File: src/rtl/reel_stop_ctrl.sv
// rtl/reel_stop_ctrl.sv - stop-button front end: key sync, debounce, press toggle, tick gating
module reel_stop_ctrl #(
    parameter int DB_BITS        = 16,
    parameter bit KEY_ACTIVE_LOW = 1'b1
) (
    input  logic clk,
    input  logic i_sclr,
    input  logic i_key,
    input  logic i_tick,
    output logic o_en,
    output logic o_run,
    output logic o_press
);

    typedef enum logic {SPIN = 1'b0, STOP = 1'b1} state_t;

    logic               key_k;
    logic               sync1_q, sync1_d;
    logic               sync2_q, sync2_d;
    logic               stable_q, stable_d;
    logic [DB_BITS-1:0] db_cnt_q, db_cnt_d;
    logic               press_q, press_d;
    state_t             state_q, state_d;

    assign key_k = KEY_ACTIVE_LOW ? ~i_key : i_key;

    always_comb begin
        sync1_d  = key_k;
        sync2_d  = sync1_q;
        stable_d = stable_q;
        db_cnt_d = db_cnt_q;
        press_d  = 1'b0;
        state_d  = state_q;

        // Any cycle agreeing with the accepted level restarts the window.
        if (sync2_q == stable_q) begin
            db_cnt_d = '0;
        end else if (db_cnt_q != '1) begin
            db_cnt_d = db_cnt_q + DB_BITS'(1);
        end else begin
            stable_d = sync2_q;
            db_cnt_d = '0;
            press_d  = sync2_q;
        end

        if (press_q) begin
            state_d = (state_q == SPIN) ? STOP : SPIN;
        end
    end

    always_ff @(posedge clk) begin
        if (i_sclr) begin
            sync1_q  <= 1'b0;
            sync2_q  <= 1'b0;
            stable_q <= 1'b0;
            db_cnt_q <= '0;
            press_q  <= 1'b0;
            state_q  <= SPIN;
        end else begin
            sync1_q  <= sync1_d;
            sync2_q  <= sync2_d;
            stable_q <= stable_d;
            db_cnt_q <= db_cnt_d;
            press_q  <= press_d;
            state_q  <= state_d;
        end
    end

    // A tick coinciding with the press still passes; gating starts once the state flips.
    assign o_run   = (state_q == SPIN);
    assign o_en    = i_tick & (state_q == SPIN);
    assign o_press = press_q;

endmodule

File: config.mk
export PLATFORM = asap7
export DESIGN_NAME = reel_stop_ctrl
export DESIGN_NICKNAME = d
export VERILOG_FILES = /design/src/rtl/reel_stop_ctrl.sv
export SDC_FILE = /design/constraint.sdc
export NUM_CORES = 1
export LEC_CHECK = 0
export BUFFER_PORTS_ARGS = -buffer_cell BUFx3_ASAP7_75t_R
export CAP_MARGIN = 10
export CORE_MARGIN = 0.75
export CORE_UTILIZATION = 58
export CORNER = WC
export CTS_CLUSTER_DIAMETER = 15
export DETAILED_ROUTE_END_ITERATION = 12
export GPL_TIMING_DRIVEN = 0
export PLACE_DENSITY = 0.79
export SETUP_SLACK_MARGIN = 15.0
export SYNTH_ARGS = -nofsm -noshare
export SYNTH_HDL_FRONTEND = slang
export SYNTH_SLANG_ARGS = --single-unit
File: constraint.sdc
# times in ps, capacitances in fF
create_clock -name clk -period 580 [get_ports clk]
set_input_delay 58 -clock clk [delete_from_list [all_inputs] [get_ports clk]]
set_output_delay 58 -clock clk [all_outputs]
set_load 1 [all_outputs]
==> results of run 1 <==
[critical path, stage by stage (launching register included)]
cell                  delay, ps
DFFHQNx1_ASAP7_75t_R        111
OR5x1_ASAP7_75t_R            75
BUFx6f_ASAP7_75t_R           36
OR4x1_ASAP7_75t_R            60
BUFx6f_ASAP7_75t_R           38
OR4x1_ASAP7_75t_R            58
OA211x2_ASAP7_75t_R          56
BUFx6f_ASAP7_75t_R           27
[area by class of cell]
class                           count  area share (%)
Timing Repair Buffer                9            4.87
Buffer                              6            4.48
Tap cell                           34            6.49
Clock buffer                        4            1.91
Inverter                            5            1.43
Sequential cell                    21            40.1
Multi-Input combinational cell     57            40.7
[where the power goes]
group / switching, uW / internal, uW
sequential: 0.144 / 33.6
clock: 9.88 / 5.48
combinational: 0.755 / 1.07
total: 10.8 / 40.2
[layer usage]
layer / routed length, um / global-route usage [%]
M4: 7 / 1.77
M2: 72 / 11.6
M3: 71 / 11.0
M7: 0 / 0
M6: 0 / 0
M5: 5 / 2.58
[cell usage after synthesis]
master	instances	area, um2
AND2x2_ASAP7_75t_R	7	0.612
AND3x1_ASAP7_75t_R	9	0.787
AND4x1_ASAP7_75t_R	1	0.102
AOI21x1_ASAP7_75t_R	1	0.117
BUFx2_ASAP7_75t_R	1	0.0729
BUFx3_ASAP7_75t_R	2	0.175
BUFx6f_ASAP7_75t_R	3	0.437
DFFHQNx1_ASAP7_75t_R	21	6.12
INVx1_ASAP7_75t_R	5	0.219
NAND2x1_ASAP7_75t_R	6	0.525
NOR2x1_ASAP7_75t_R	2	0.175
NOR3x1_ASAP7_75t_R	3	0.481
OA211x2_ASAP7_75t_R	1	0.117
OA21x2_ASAP7_75t_R	1	0.102
OA31x2_ASAP7_75t_R	2	0.437
OAI21x1_ASAP7_75t_R	5	0.583
OR2x2_ASAP7_75t_R	2	0.175
OR2x4_ASAP7_75t_R	1	0.117
OR3x1_ASAP7_75t_R	5	0.437
OR4x1_ASAP7_75t_R	3	0.306
OR4x2_ASAP7_75t_R	2	0.233
OR5x1_ASAP7_75t_R	1	0.117
XOR2x2_ASAP7_75t_R	5	0.802
[worst max path at each step]
stage | startpoint | endpoint | slack, ps | cells after the start
6_report | db_cnt_q[0]$_SDFF_PP0_ | stable_q$_SDFFE_PP0P_ | 122 | 7
5_1_grt | db_cnt_q[1]$_SDFF_PP0_ | stable_q$_SDFFE_PP0P_ | 111 | 7
4_1_cts | db_cnt_q[0]$_SDFF_PP0_ | stable_q$_SDFFE_PP0P_ | 122 | 7
3_5_place_dp | db_cnt_q[0]$_SDFF_PP0_ | stable_q$_SDFFE_PP0P_ | 128 | 7
3_3_place_gp | db_cnt_q[0]$_SDFF_PP0_ | stable_q$_SDFFE_PP0P_ | 128 | 7
2_1_floorplan | db_cnt_q[0]$_SDFF_PP0_ | stable_q$_SDFFE_PP0P_ | 137 | 7
[flip-flops by register name (all words and copies together) (netlist names)]
signal    count
stable_q      1
state_q       1
sync2_q       1
sync1_q       1
db_cnt_q     16
o_press       1
[stage by stage]
step | hold WS (ps) | instance area [um2]
6_report | 15.1 | 15.3
4_1_cts | 14.4 | 15.3
2_1_floorplan | 50.8 | 13.3
5_1_grt | 13.1 | 15.3
3_3_place_gp | 70.8 | 14.8
3_5_place_dp | 71.4 | 14.8
[kinds of logic after synthesis]
kind of cell / count (synthesis) / share of synthesized area [%]
flops: 21 / 46.2
xor+xnor: 5 / 6.05
simple gates: 42 / 30.7
buf+inv: 11 / 6.82
compound gates: 10 / 10.2
==> results.txt, run 1 <==
The synthesis warning total came out at 1. Across the whole layout, storage elements account for 6.12 um2. Counting the buffers created by CTS gives 3. The share of cells above drive strength 1 is 39.2%, and the post-synthesis net count is 93. The die outline width works out to 6.28 um.

The run gives 0 as the number of endpoints with negative hold slack in the final report. The flip-flop and latch count after synthesis was 21. Before CTS, the worst setup slack after placement is 128 ps.

The run gives 2 as the number of buffers on the longest clock path. The net total in the final layout was 107; the post-CTS setup repair buffer count was 0. The run gives 46.2% as the sequential fraction of the synthesis area. In the final timing run, aggregate negative setup slack is 0 ps.

The tool flagged a number of max-cap violations equal to 0. In this run the critical register-to-register path is captured at stable_q$_SDFFE_PP0P_. Setup repair after global routing left no endpoint under its margin. The quantity of hold-fixing buffers added after cts came out at 3.

Synthesized instance count: 89. TritonCTS built the clock tree. The average detailed-routed wire length per instance is 1.14 um, and the number of global-route vias before repair is 764. Once the floorplan was initialized, standard cells occupied 60.8% of the core. Once detailed placement completed, the half-perimeter wirelength came to 111 um. The first routing iteration left 29 violations. Setup violations remaining at the end of the flow were counted as 0. The final number of max-transition violations was 0; the number of clock sinks was 21. The smallest clock period supported by the final layout is computed as 458 ps.

Kind of launch point of the worst setup path: a flop. Counting distinct cell types in the post-synthesis netlist gives 23. The die covers 39.4 um2.

The congestion estimate from routability-driven global placement came to 0.478. For this design the ratio of total power to cell area is 3350 nW/um2. 7 I/O pins were placed. The number of port buffers came out at 6. The destination of the worst hold path is sync2_q$_SDFF_PP0_. The post-synthesis average cell area is 0.149 um2. The mapped netlist covers 13.3 um2. In this run the standard cell core region covers 21.8 um2. Fill cells in the final layout number 118. The top cell types in the final layout, fill and taps aside, are DFFHQNx1_ASAP7_75t_R, AND3x1_ASAP7_75t_R, BUFx2_ASAP7_75t_R, BUFx3_ASAP7_75t_R, AND2x2_ASAP7_75t_R. The setup path with the least slack is of type reg -> reg. For this block, the routed nets add up to 155 um of wire. The most frequent standard cell in the layout excluding fill and tap cells is DFFHQNx1_ASAP7_75t_R. Dividing the detail-routed via count by the number of cells gives 5.57.

The endpoint kind of the worst setup timing path was a flop. The ratio of final minimum period to clock period was 79.0%; the insertion delay of the later-clocked pin in the worst-skew pair was 69 ps. The run gives 122 ps as the final worst setup slack. The logs give 1 for the H-tree level count and 291 um for the wire length of the first global-routing pass. For this run, the number of standard cells in the final layout without fillers is 136.

The run gives 0 as the overall overflow remaining after global route. The detailed router placed 757 vias in this run. At the worst endpoint, the required time is 653 ps. Across the VDD grid, the largest voltage drop is 1.45 mV. Depth of the worst register-to-register path: 7.

0 antenna diodes ended up in the layout. Across all register-to-register paths, the minimum setup slack is 122 ps. The transition time at the pin with the least slew margin is 74.2 ps. Global routing used 5.53% of the available tracks across all layers. The startpoint identified for the worst hold timing path is i_sclr.

The worst min-delay path category is in -> reg. The run gives 12 as the maximum number of pins on one net before global-route repair. After clock tree synthesis, the clock-pin slew on the worst setup and hold paths is 54 ps.

Summed over all cells, the static leakage comes to 0.190 uW. Summing all multi-input logic gate instances after layout gives 6.23 um2. The flow ran to the end, and the final reports show no timing, DRC or antenna violations. For the arrival time at the worst endpoint, the log shows 531 ps. The floorplan has 17 rows.

The design draws 51.1 uW. After detailed placement, the design holds a cell count of 129. The worst hold path cell count was 3; the worst slew margin relative to its limit was 76.8%.

The tools report the number of detailed-routing iterations run before antenna repair as 2. The tools report the source of the worst register-to-register timing path as db_cnt_q[0]$_SDFF_PP0_. In the routed design, unresolved DRC markers number 0. Cells fill 70.1% of the core in the end. Along the worst path, the maximum fanout reaches 10. The area growth from synthesis to layout was 15.3%; the number of gates resized after cts was 0. The die is 6.28 um tall. The clock arrives with 6.05 ps of skew. Derived from the worst setup path, the maximum achievable clock frequency is 2180 MHz. The cell sitting at the root of the clock tree is a BUFx2_ASAP7_75t_R.

The detail route stage leaves a number of antenna-violating nets equal to 0.
Note: power is estimated with default switching activity, not from simulation.
==> run 2, diff against run 1 <==
--- a/config.mk
+++ b/config.mk
@@ -8,12 +8,12 @@
 export BUFFER_PORTS_ARGS = -buffer_cell BUFx3_ASAP7_75t_R
 export CAP_MARGIN = 10
 export CORE_MARGIN = 0.75
-export CORE_UTILIZATION = 58
+export CORE_UTILIZATION = 52
 export CORNER = WC
 export CTS_CLUSTER_DIAMETER = 15
 export DETAILED_ROUTE_END_ITERATION = 12
 export GPL_TIMING_DRIVEN = 0
-export PLACE_DENSITY = 0.79
+export PLACE_DENSITY = 0.75
 export SETUP_SLACK_MARGIN = 15.0
 export SYNTH_ARGS = -nofsm -noshare
 export SYNTH_HDL_FRONTEND = slang
==> constraint.sdc (replaced) <==
# times in ps, capacitances in fF
create_clock -name clk -period 368 [get_ports clk]
set_input_delay 36.8 -clock clk [delete_from_list [all_inputs] [get_ports clk]]
set_output_delay 36.8 -clock clk [all_outputs]
set_load 1 [all_outputs]
==> results.txt, run 2 (same netlist as run 1, synthesis figures left out) <==
The logs give 76 um (+5.6%) for the detailed-routing wirelength on M2 and 17 (+17) for the number of failing setup endpoints in the final timing report. Counting flops per register, the top entry is db_cnt_q. The run finished, with violations left. The tools report the root cell of the clock tree as BUFx2_ASAP7_75t_R.

The logs give 2 (unchanged) for the number of buffers on the longest clock path and 11.6% (-0.070 points) for the M2 global-route usage. The logs give 3 (-90%) for the DRC violation total after the first TritonRoute iteration and 65.5% (-0.6 points) for the part of the power in registers. For the weighted congestion at the end of routability-driven global placement, the log shows 0.465 (-2.8%).

The switching power share of the total works out to 20.9% (-0.13 points). The routing usage on M4 is 1.81% (+0.047 points), and the number of inserted diodes is 0 (unchanged). The transition time at the pin with the least slew margin came out at 74.3 ps (+0.0598 ps).

The total I/O pin count is 7 (unchanged). The top cell types in the final layout, fill and taps aside, are BUFx2_ASAP7_75t_R, DFFHQNx1_ASAP7_75t_R, AND3x1_ASAP7_75t_R. For the final worst clock skew, the log shows 5.99 ps (-0.0576 ps). Largest voltage drop on the vdd net: 2.15 mV (+49%). The tools report the static power due to leakage as 0.235 uW (+24%).

The half-perimeter wire length after placement was 116 um (+4.2%); the clock power share was 29.5% (-0.5 points). The overall overflow remaining after global route was 0 (unchanged); the number of flip-flops in the largest register was 16 (unchanged). The startpoint-to-endpoint class of the critical path is reg -> reg. The total routing resource utilization after global routing is 5.87% (+0.34 points). The total placed instance area was 15.1 um2 (+2.0%). The layer with the highest usage after global routing was M3.

The worst setup path is captured at a flop. The timing-limited maximum frequency is 2560 MHz (+17%). The via total after detailed routing was 824 (+8.9%); the number of detailed-routing iterations run before antenna repair was 2 (unchanged). The tools report the CTS buffer count as 3 (unchanged). The number of antenna-violating nets in the routed design is 0 (unchanged). The number of global-route vias before repair is 810 (+6.0%).

The detailed-route vias per instance is 5.32 (-4.5%). The portion of total power attributed to combinational logic came out at 5.0% (+1.2 points). The tools report the net total in the final layout as 124 (+16%). The area inside the core boundary is 24.4 um2 (+12%), and the share of cells above drive strength 1 is 49.6% (+10 points).

The number of placement rows was 18 (+1). The minimum setup slack among reg-to-reg paths was -23 ps (-144 ps). The detailed-routed wire length on M4 was 7 um (unchanged).

For the M3 track demand over resource in global routing, the log shows 12.5% (+1.4 points). The worst setup path is launched from a flop. The number of port buffers is 6 (unchanged). The run gives 99 um (+39%) as the M3 wire length.

For the effective utilization at floorplan, the log shows 54.3% (-6.5 points). TritonCTS built the clock tree. The worst hold path cell count was 4 (+1); the core utilization of the finished layout was 70.8% (+0.79 points). The library cell used most frequently in the layout, excluding fill and tap cells, is BUFx2_ASAP7_75t_R. For the insertion delay of the later-clocked pin in the worst-skew pair, the log shows 68 ps (about the same). The run gives 0 (unchanged) as the remaining design rule violation count. The tools report the final total power as 81.2 uW (+59%). The clock transition time at the flip-flop clock pins of the worst setup and hold paths was 54 ps (about the same); the number of maximum-capacitance violations was 0 (unchanged). The internal power summed over all cells is 64.0 uW (+59%). The number of clock sinks was 21 (unchanged). The die outline width is 6.55 um (+4.3%). The die height was 6.55 um (+4.3%); the total power divided by cell area was 4700 nW/um2 (+40%). The startpoint identified for the worst register-to-register timing path is db_cnt_q[9]$_SDFF_PP0_. The run gives 438 ps (-93 ps) as the arrival time at the worst endpoint.

The ratio of final minimum period to clock period was 106% (+27 points). The run gives 315 um (+8.2%) as the wire length of the first global-routing pass. Tracing the worst setup path back leads to its startpoint at db_cnt_q[9]$_SDFF_PP0_.

The path class of the tightest hold or removal check is in -> reg. For the final worst setup slack, the log shows -22.5 ps (-144 ps). The tools report the source of the worst hold timing path as i_sclr. The checks that failed: setup timing.

The maximum number of pins on one net before global-route repair is 12 (unchanged). The number of endpoints with negative hold slack in the final report was 0 (unchanged); the area growth from synthesis to layout was 30.5%. The summed area of non-filler cells in the final layout came out at 17.3 um2 (+13%).

The minimum setup slack after placement is -86.2 ps (-214 ps), and the area enclosed by the die boundary is 42.9 um2 (+8.7%). The average detailed-routed wire length per instance is 1.22 um (+7.0%), and the total wire length after detailed routing is 189 um (+22%). The worst hold slack was 19.1 ps (+3.98 ps); the largest driver fanout on the critical path was 7 (-3). For the switching component of the power, the log shows 17.0 uW (+58%).

Setup repair after global routing could not meet its margin everywhere. The shortest period the worst path allows came out at 391 ps (-67.6 ps). H-tree level count: 1 (unchanged). The tools report the final number of max-transition violations as 0 (unchanged). The depth of the worst register-to-register path was 6 (-1); the worst slew margin relative to its limit was 76.8% (about the same).

Required time of the critical path: 415 ps (-237 ps).
[run 2: cell types whose count changed in the layout (fill, tap and decap cells not counted)]
| cell | previous run | this run |
|---|---|---|
| BUFx2_ASAP7_75t_R | 8 | 22 |
| AND2x2_ASAP7_75t_R | 7 | 3 |
| AND2x4_ASAP7_75t_R | 0 | 4 |
| BUFx6f_ASAP7_75t_R | 3 | 6 |
| NOR3x1_ASAP7_75t_R | 3 | 1 |
| NOR3x2_ASAP7_75t_R | 0 | 2 |
[run 2: cell type report]
type / count / area [um2]
fillers: 127 / 7.12
flip-flops and latches: 21 / 6.12
plain buffers: 4 / 0.452
inverters: 5 / 0.219
well taps: 36 / 1.05
multi-input cells: 57 / 6.72
repair buffers: 28 / 2.43
clock buffers: 4 / 0.292
[run 2: worst max-delay path, stage by stage, from the launching register on]
cell and delay (ps):
DFFHQNx1_ASAP7_75t_R 98, OR4x1_ASAP7_75t_R 76, OR4x1_ASAP7_75t_R 68, BUFx6f_ASAP7_75t_R 34
BUFx6f_ASAP7_75t_R 32, OA31x2_ASAP7_75t_R 41, NOR3x1_ASAP7_75t_R 18
[run 2: per-layer routing]
metal / vias up / part of all wire, %
M7: - / 0
M5: 0 / 2.6
M3: 21 / 52
M6: 0 / 0
M4: 9 / 3.7
M2: 436 / 40
M1: 358 / -
[run 2: final timing paths]
check / end
max: db_cnt_q[14]$_SDFF_PP0_
min: sync2_q$_SDFF_PP0_
max reg2reg: db_cnt_q[14]$_SDFF_PP0_
min reg2reg: sync2_q$_SDFF_PP0_
[run 2: what timing repair did]
action | CTS | global route
pin swaps | 8 | 4
cloned | 1 | 0
setup buffers | 9 | 7
resized for setup | 11 | 1
endpoints found under the hold margin | 2 | 0
endpoints found under the setup margin | 18 | 18
hold buffers | 5 | 0
[run 2: power groups by stage]
stage	sequential (uW)	combinational [uW]	clock (uW)
floorplan	55.6	1.72	0
global placement	55.6	2.75	0
detailed placement	55.6	2.77	0
CTS	53.2	3.98	24.3
global route	53.3	4.30	26.1
finish	53.2	4.09	23.9
[run 2: through the flow]
stage                     setup TNS, ps  cells
after global placement             -859    131
after detailed placement           -894    131
final                              -257    155
after global routing               -361    155
after CTS                          -606    149
after floorplan                    -615     89
==> run 3, diff against run 2 <==
--- a/config.mk
+++ b/config.mk
@@ -7,13 +7,16 @@
 export LEC_CHECK = 0
 export BUFFER_PORTS_ARGS = -buffer_cell BUFx3_ASAP7_75t_R
 export CAP_MARGIN = 10
+export CELL_PAD_IN_SITES_DETAIL_PLACEMENT = 0
+export CELL_PAD_IN_SITES_GLOBAL_PLACEMENT = 2
 export CORE_MARGIN = 0.75
-export CORE_UTILIZATION = 52
+export CORE_UTILIZATION = 36
 export CORNER = WC
 export CTS_CLUSTER_DIAMETER = 15
 export DETAILED_ROUTE_END_ITERATION = 12
 export GPL_TIMING_DRIVEN = 0
-export PLACE_DENSITY = 0.75
+export MAX_ROUTING_LAYER = M5
+export PLACE_DENSITY_LB_ADDON = 0.1
 export SETUP_SLACK_MARGIN = 15.0
 export SYNTH_ARGS = -nofsm -noshare
 export SYNTH_HDL_FRONTEND = slang
==> results.txt, run 3 (same netlist as run 1, synthesis figures left out) <==
The final number of max-transition violations was 0 (unchanged); the maximum number of pins on one net before global-route repair was 12 (unchanged). Setup repair after global routing could not meet its margin everywhere. The number of buffers on the longest clock path came out at 2 (unchanged). The number of flip-flops in the largest register was 16 (unchanged); the number of global-route vias before repair was 802 (-0.99%). The run gives 77.2% (+0.39 points) as the worst slew margin relative to its limit. The share of cells above drive strength 1 was 47.5% (-2.1 points). The area inside the core boundary is 35.9 um2 (+47%), and the number of clock sinks is 21 (unchanged). The path class of the tightest hold or removal check is in -> reg. The transition time at the pin with the least slew margin came out at 73.0 ps (-1.24 ps).

The tools report the area enclosed by the die boundary as 57.3 um2 (+34%). TritonCTS built the clock tree. The detailed-route vias per instance is 4.96 (-6.8%). The critical path starts at db_cnt_q[1]$_SDFF_PP0_. The most frequent standard cell in the layout excluding fill and tap cells was DFFHQNx1_ASAP7_75t_R. The final reports fail on setup timing. The ratio of final minimum period to clock period is 111% (+4.6 points), and the number of failing setup endpoints in the final timing report is 17 (unchanged). The logs give 480 ps (+42 ps) for the arrival time at the worst endpoint and -39.6 ps (-17.0 ps) for the final worst setup slack. The run gives 7 (unchanged) as the total I/O pin count. The largest driver fanout on the critical path was 5 (-2); the total placed instance area was 15.3 um2 (+1.5%). The startpoint identified for the worst hold timing path is i_sclr.

For the core utilization of the finished layout, the log shows 48.0% (-23 points). For the summed area of non-filler cells in the final layout, the log shows 17.2 um2 (-0.34%). For the number of detailed-routing iterations run before antenna repair, the log shows 2 (unchanged). The net total in the final layout was 123 (-0.81%).

The wire length of the first global-routing pass was 321 um (+1.9%). The top cell types in the final layout, fill and taps aside, are DFFHQNx1_ASAP7_75t_R, BUFx2_ASAP7_75t_R, BUFx3_ASAP7_75t_R, AND3x1_ASAP7_75t_R, NAND2x1_ASAP7_75t_R. The clock transition time at the flip-flop clock pins of the worst setup and hold paths was 55 ps (about the same). The slowest stage of the critical path belongs to the cell DFFHQNx1_ASAP7_75t_R. Final worst clock skew: 6.37 ps (+0.377 ps). The cell occurring most often along the worst timing path was BUFx6f_ASAP7_75t_R.

The average detailed-routed wire length per instance was 1.13 um (-7.4%). The number of port buffers was 6 (unchanged). Total power divided by cell area: 4730 nW/um2 (+0.65%).

The source of the worst register-to-register timing path is db_cnt_q[1]$_SDFF_PP0_. Die outline width: 7.57 um (+16%). Die height: 7.57 um (+16%). The tools report the number of maximum-capacitance violations as 0 (unchanged). Total routing resource utilization after global routing: 5.77% (-0.11 points).

The number of placement rows is 22 (+4). The total wire length after detailed routing was 183 um (-3.2%). The effective utilization at floorplan came out at 36.9% (-17 points). The static power due to leakage was 0.234 uW (-0.29%). Startpoint-to-endpoint class of the critical path: reg -> reg. The kind of launch point of the worst setup path was a flop. The number of inserted diodes was 0 (unchanged). For the weighted congestion at the end of routability-driven global placement, the log shows 0.486 (+4.5%).

The overall overflow remaining after global route came out at 0 (unchanged). The minimum setup slack after placement was -86.1 ps (+0.195 ps). The tools report the H-tree level count as 1 (unchanged). For the half-perimeter wire length after placement, the log shows 118 um (+1.6%). STA classifies the critical path endpoint as a flop. Root cell of the clock tree: BUFx2_ASAP7_75t_R. The logs give -559 ps (-302 ps) for the final total negative setup slack and 0 (unchanged) for the number of endpoints with negative hold slack in the final report. The longest individual stage delay on the worst path was 90 ps (-8 ps); the number of antenna-violating nets in the routed design was 0 (unchanged).

The run gives 69 ps (about the same) as the insertion delay of the later-clocked pin in the worst-skew pair. The required time of the critical path is 440 ps (+25 ps). The signal on the critical path passes through OR5x1 > BUFx6f > OR4x1 > BUFx6f > OA31x2 > BUFx6f > AND2x4.

The run gives 2450 MHz (-4.2%) as the timing-limited maximum frequency. Largest voltage drop on the vdd net: 1.35 mV (-37%). The logs give 81.5 uW (+0.31%) for the final total power and 20 (+17) for the DRC violation total after the first TritonRoute iteration.

The register with the most flip-flops in the final layout is db_cnt_q. The CTS buffer count came out at 3 (unchanged). The area growth from synthesis to layout was 30.0%; the remaining design rule violation count was 0 (unchanged). The tools report the via total after detailed routing as 803 (-2.5%). The run finished, with violations left. Shortest period the worst path allows: 408 ps (+17.0 ps).
==> run 3: layout make-up <==
type | instances | area [um2]
Buffer | 5 | 0.598
Tap cell | 44 | 1.28
Clock buffer | 4 | 0.292
Sequential cell | 21 | 6.12
Multi-Input combinational cell | 57 | 6.40
Timing Repair Buffer | 26 | 2.32
Inverter | 5 | 0.219
Fill cell | 189 | 18.7
==> run 3: metal layers <==
metal / routed length, um / part of all wire, % / GRT usage, %
M7: 0 / 0 / -
M6: 0 / 0 / -
M5: 6 / 3.3 / 2.14
M4: 4 / 2.2 / 1.30
M3: 93 / 51 / 9.13
M2: 79 / 43 / 9.00
==> run 3: what timing repair did <==
item,in CTS,in global routing
setup endpoints to repair,18,18
cloned,1,0
hold endpoints to repair,2,0
pin swaps,7,9
setup buffers,10,4
hold buffers,5,0
resized for setup,6,4
==> run 3: worst max-delay path, delay by kind of cell, from the launching register on <==
kind                   cells  cell delay (ps)
and+or+nand+nor            3              168
DFF                        1               90
AOI/OAI and AO/OA          1               48
buffers and inverters      3              102
==> run 3: worst paths after layout <==
check,end,slack [ps],depth (start not counted)
min reg2reg,sync2_q$_SDFF_PP0_,71,1
max,db_cnt_q[8]$_SDFF_PP0_,-40,7
max reg2reg,db_cnt_q[8]$_SDFF_PP0_,-40,7
min,sync2_q$_SDFF_PP0_,16,4
==> run 3: power by group <==
part           leakage [uW]  internal [uW]  total (uW)  switching [uW]
clock               0.00377           8.63        24.2            15.6
sequential           0.0532           53.0        53.2           0.160
combinational         0.177           2.32        4.04            1.54
==> run 3: through the flow <==
| step | instances | hold WS, ps |
|---|---|---|
| finish | 162 | 16.4 |
| global route | 162 | 10.4 |
| CTS | 158 | 14.2 |
| detailed placement | 139 | 53.8 |
| global placement | 139 | 53.4 |
| floorplan | 89 | 29.6 |
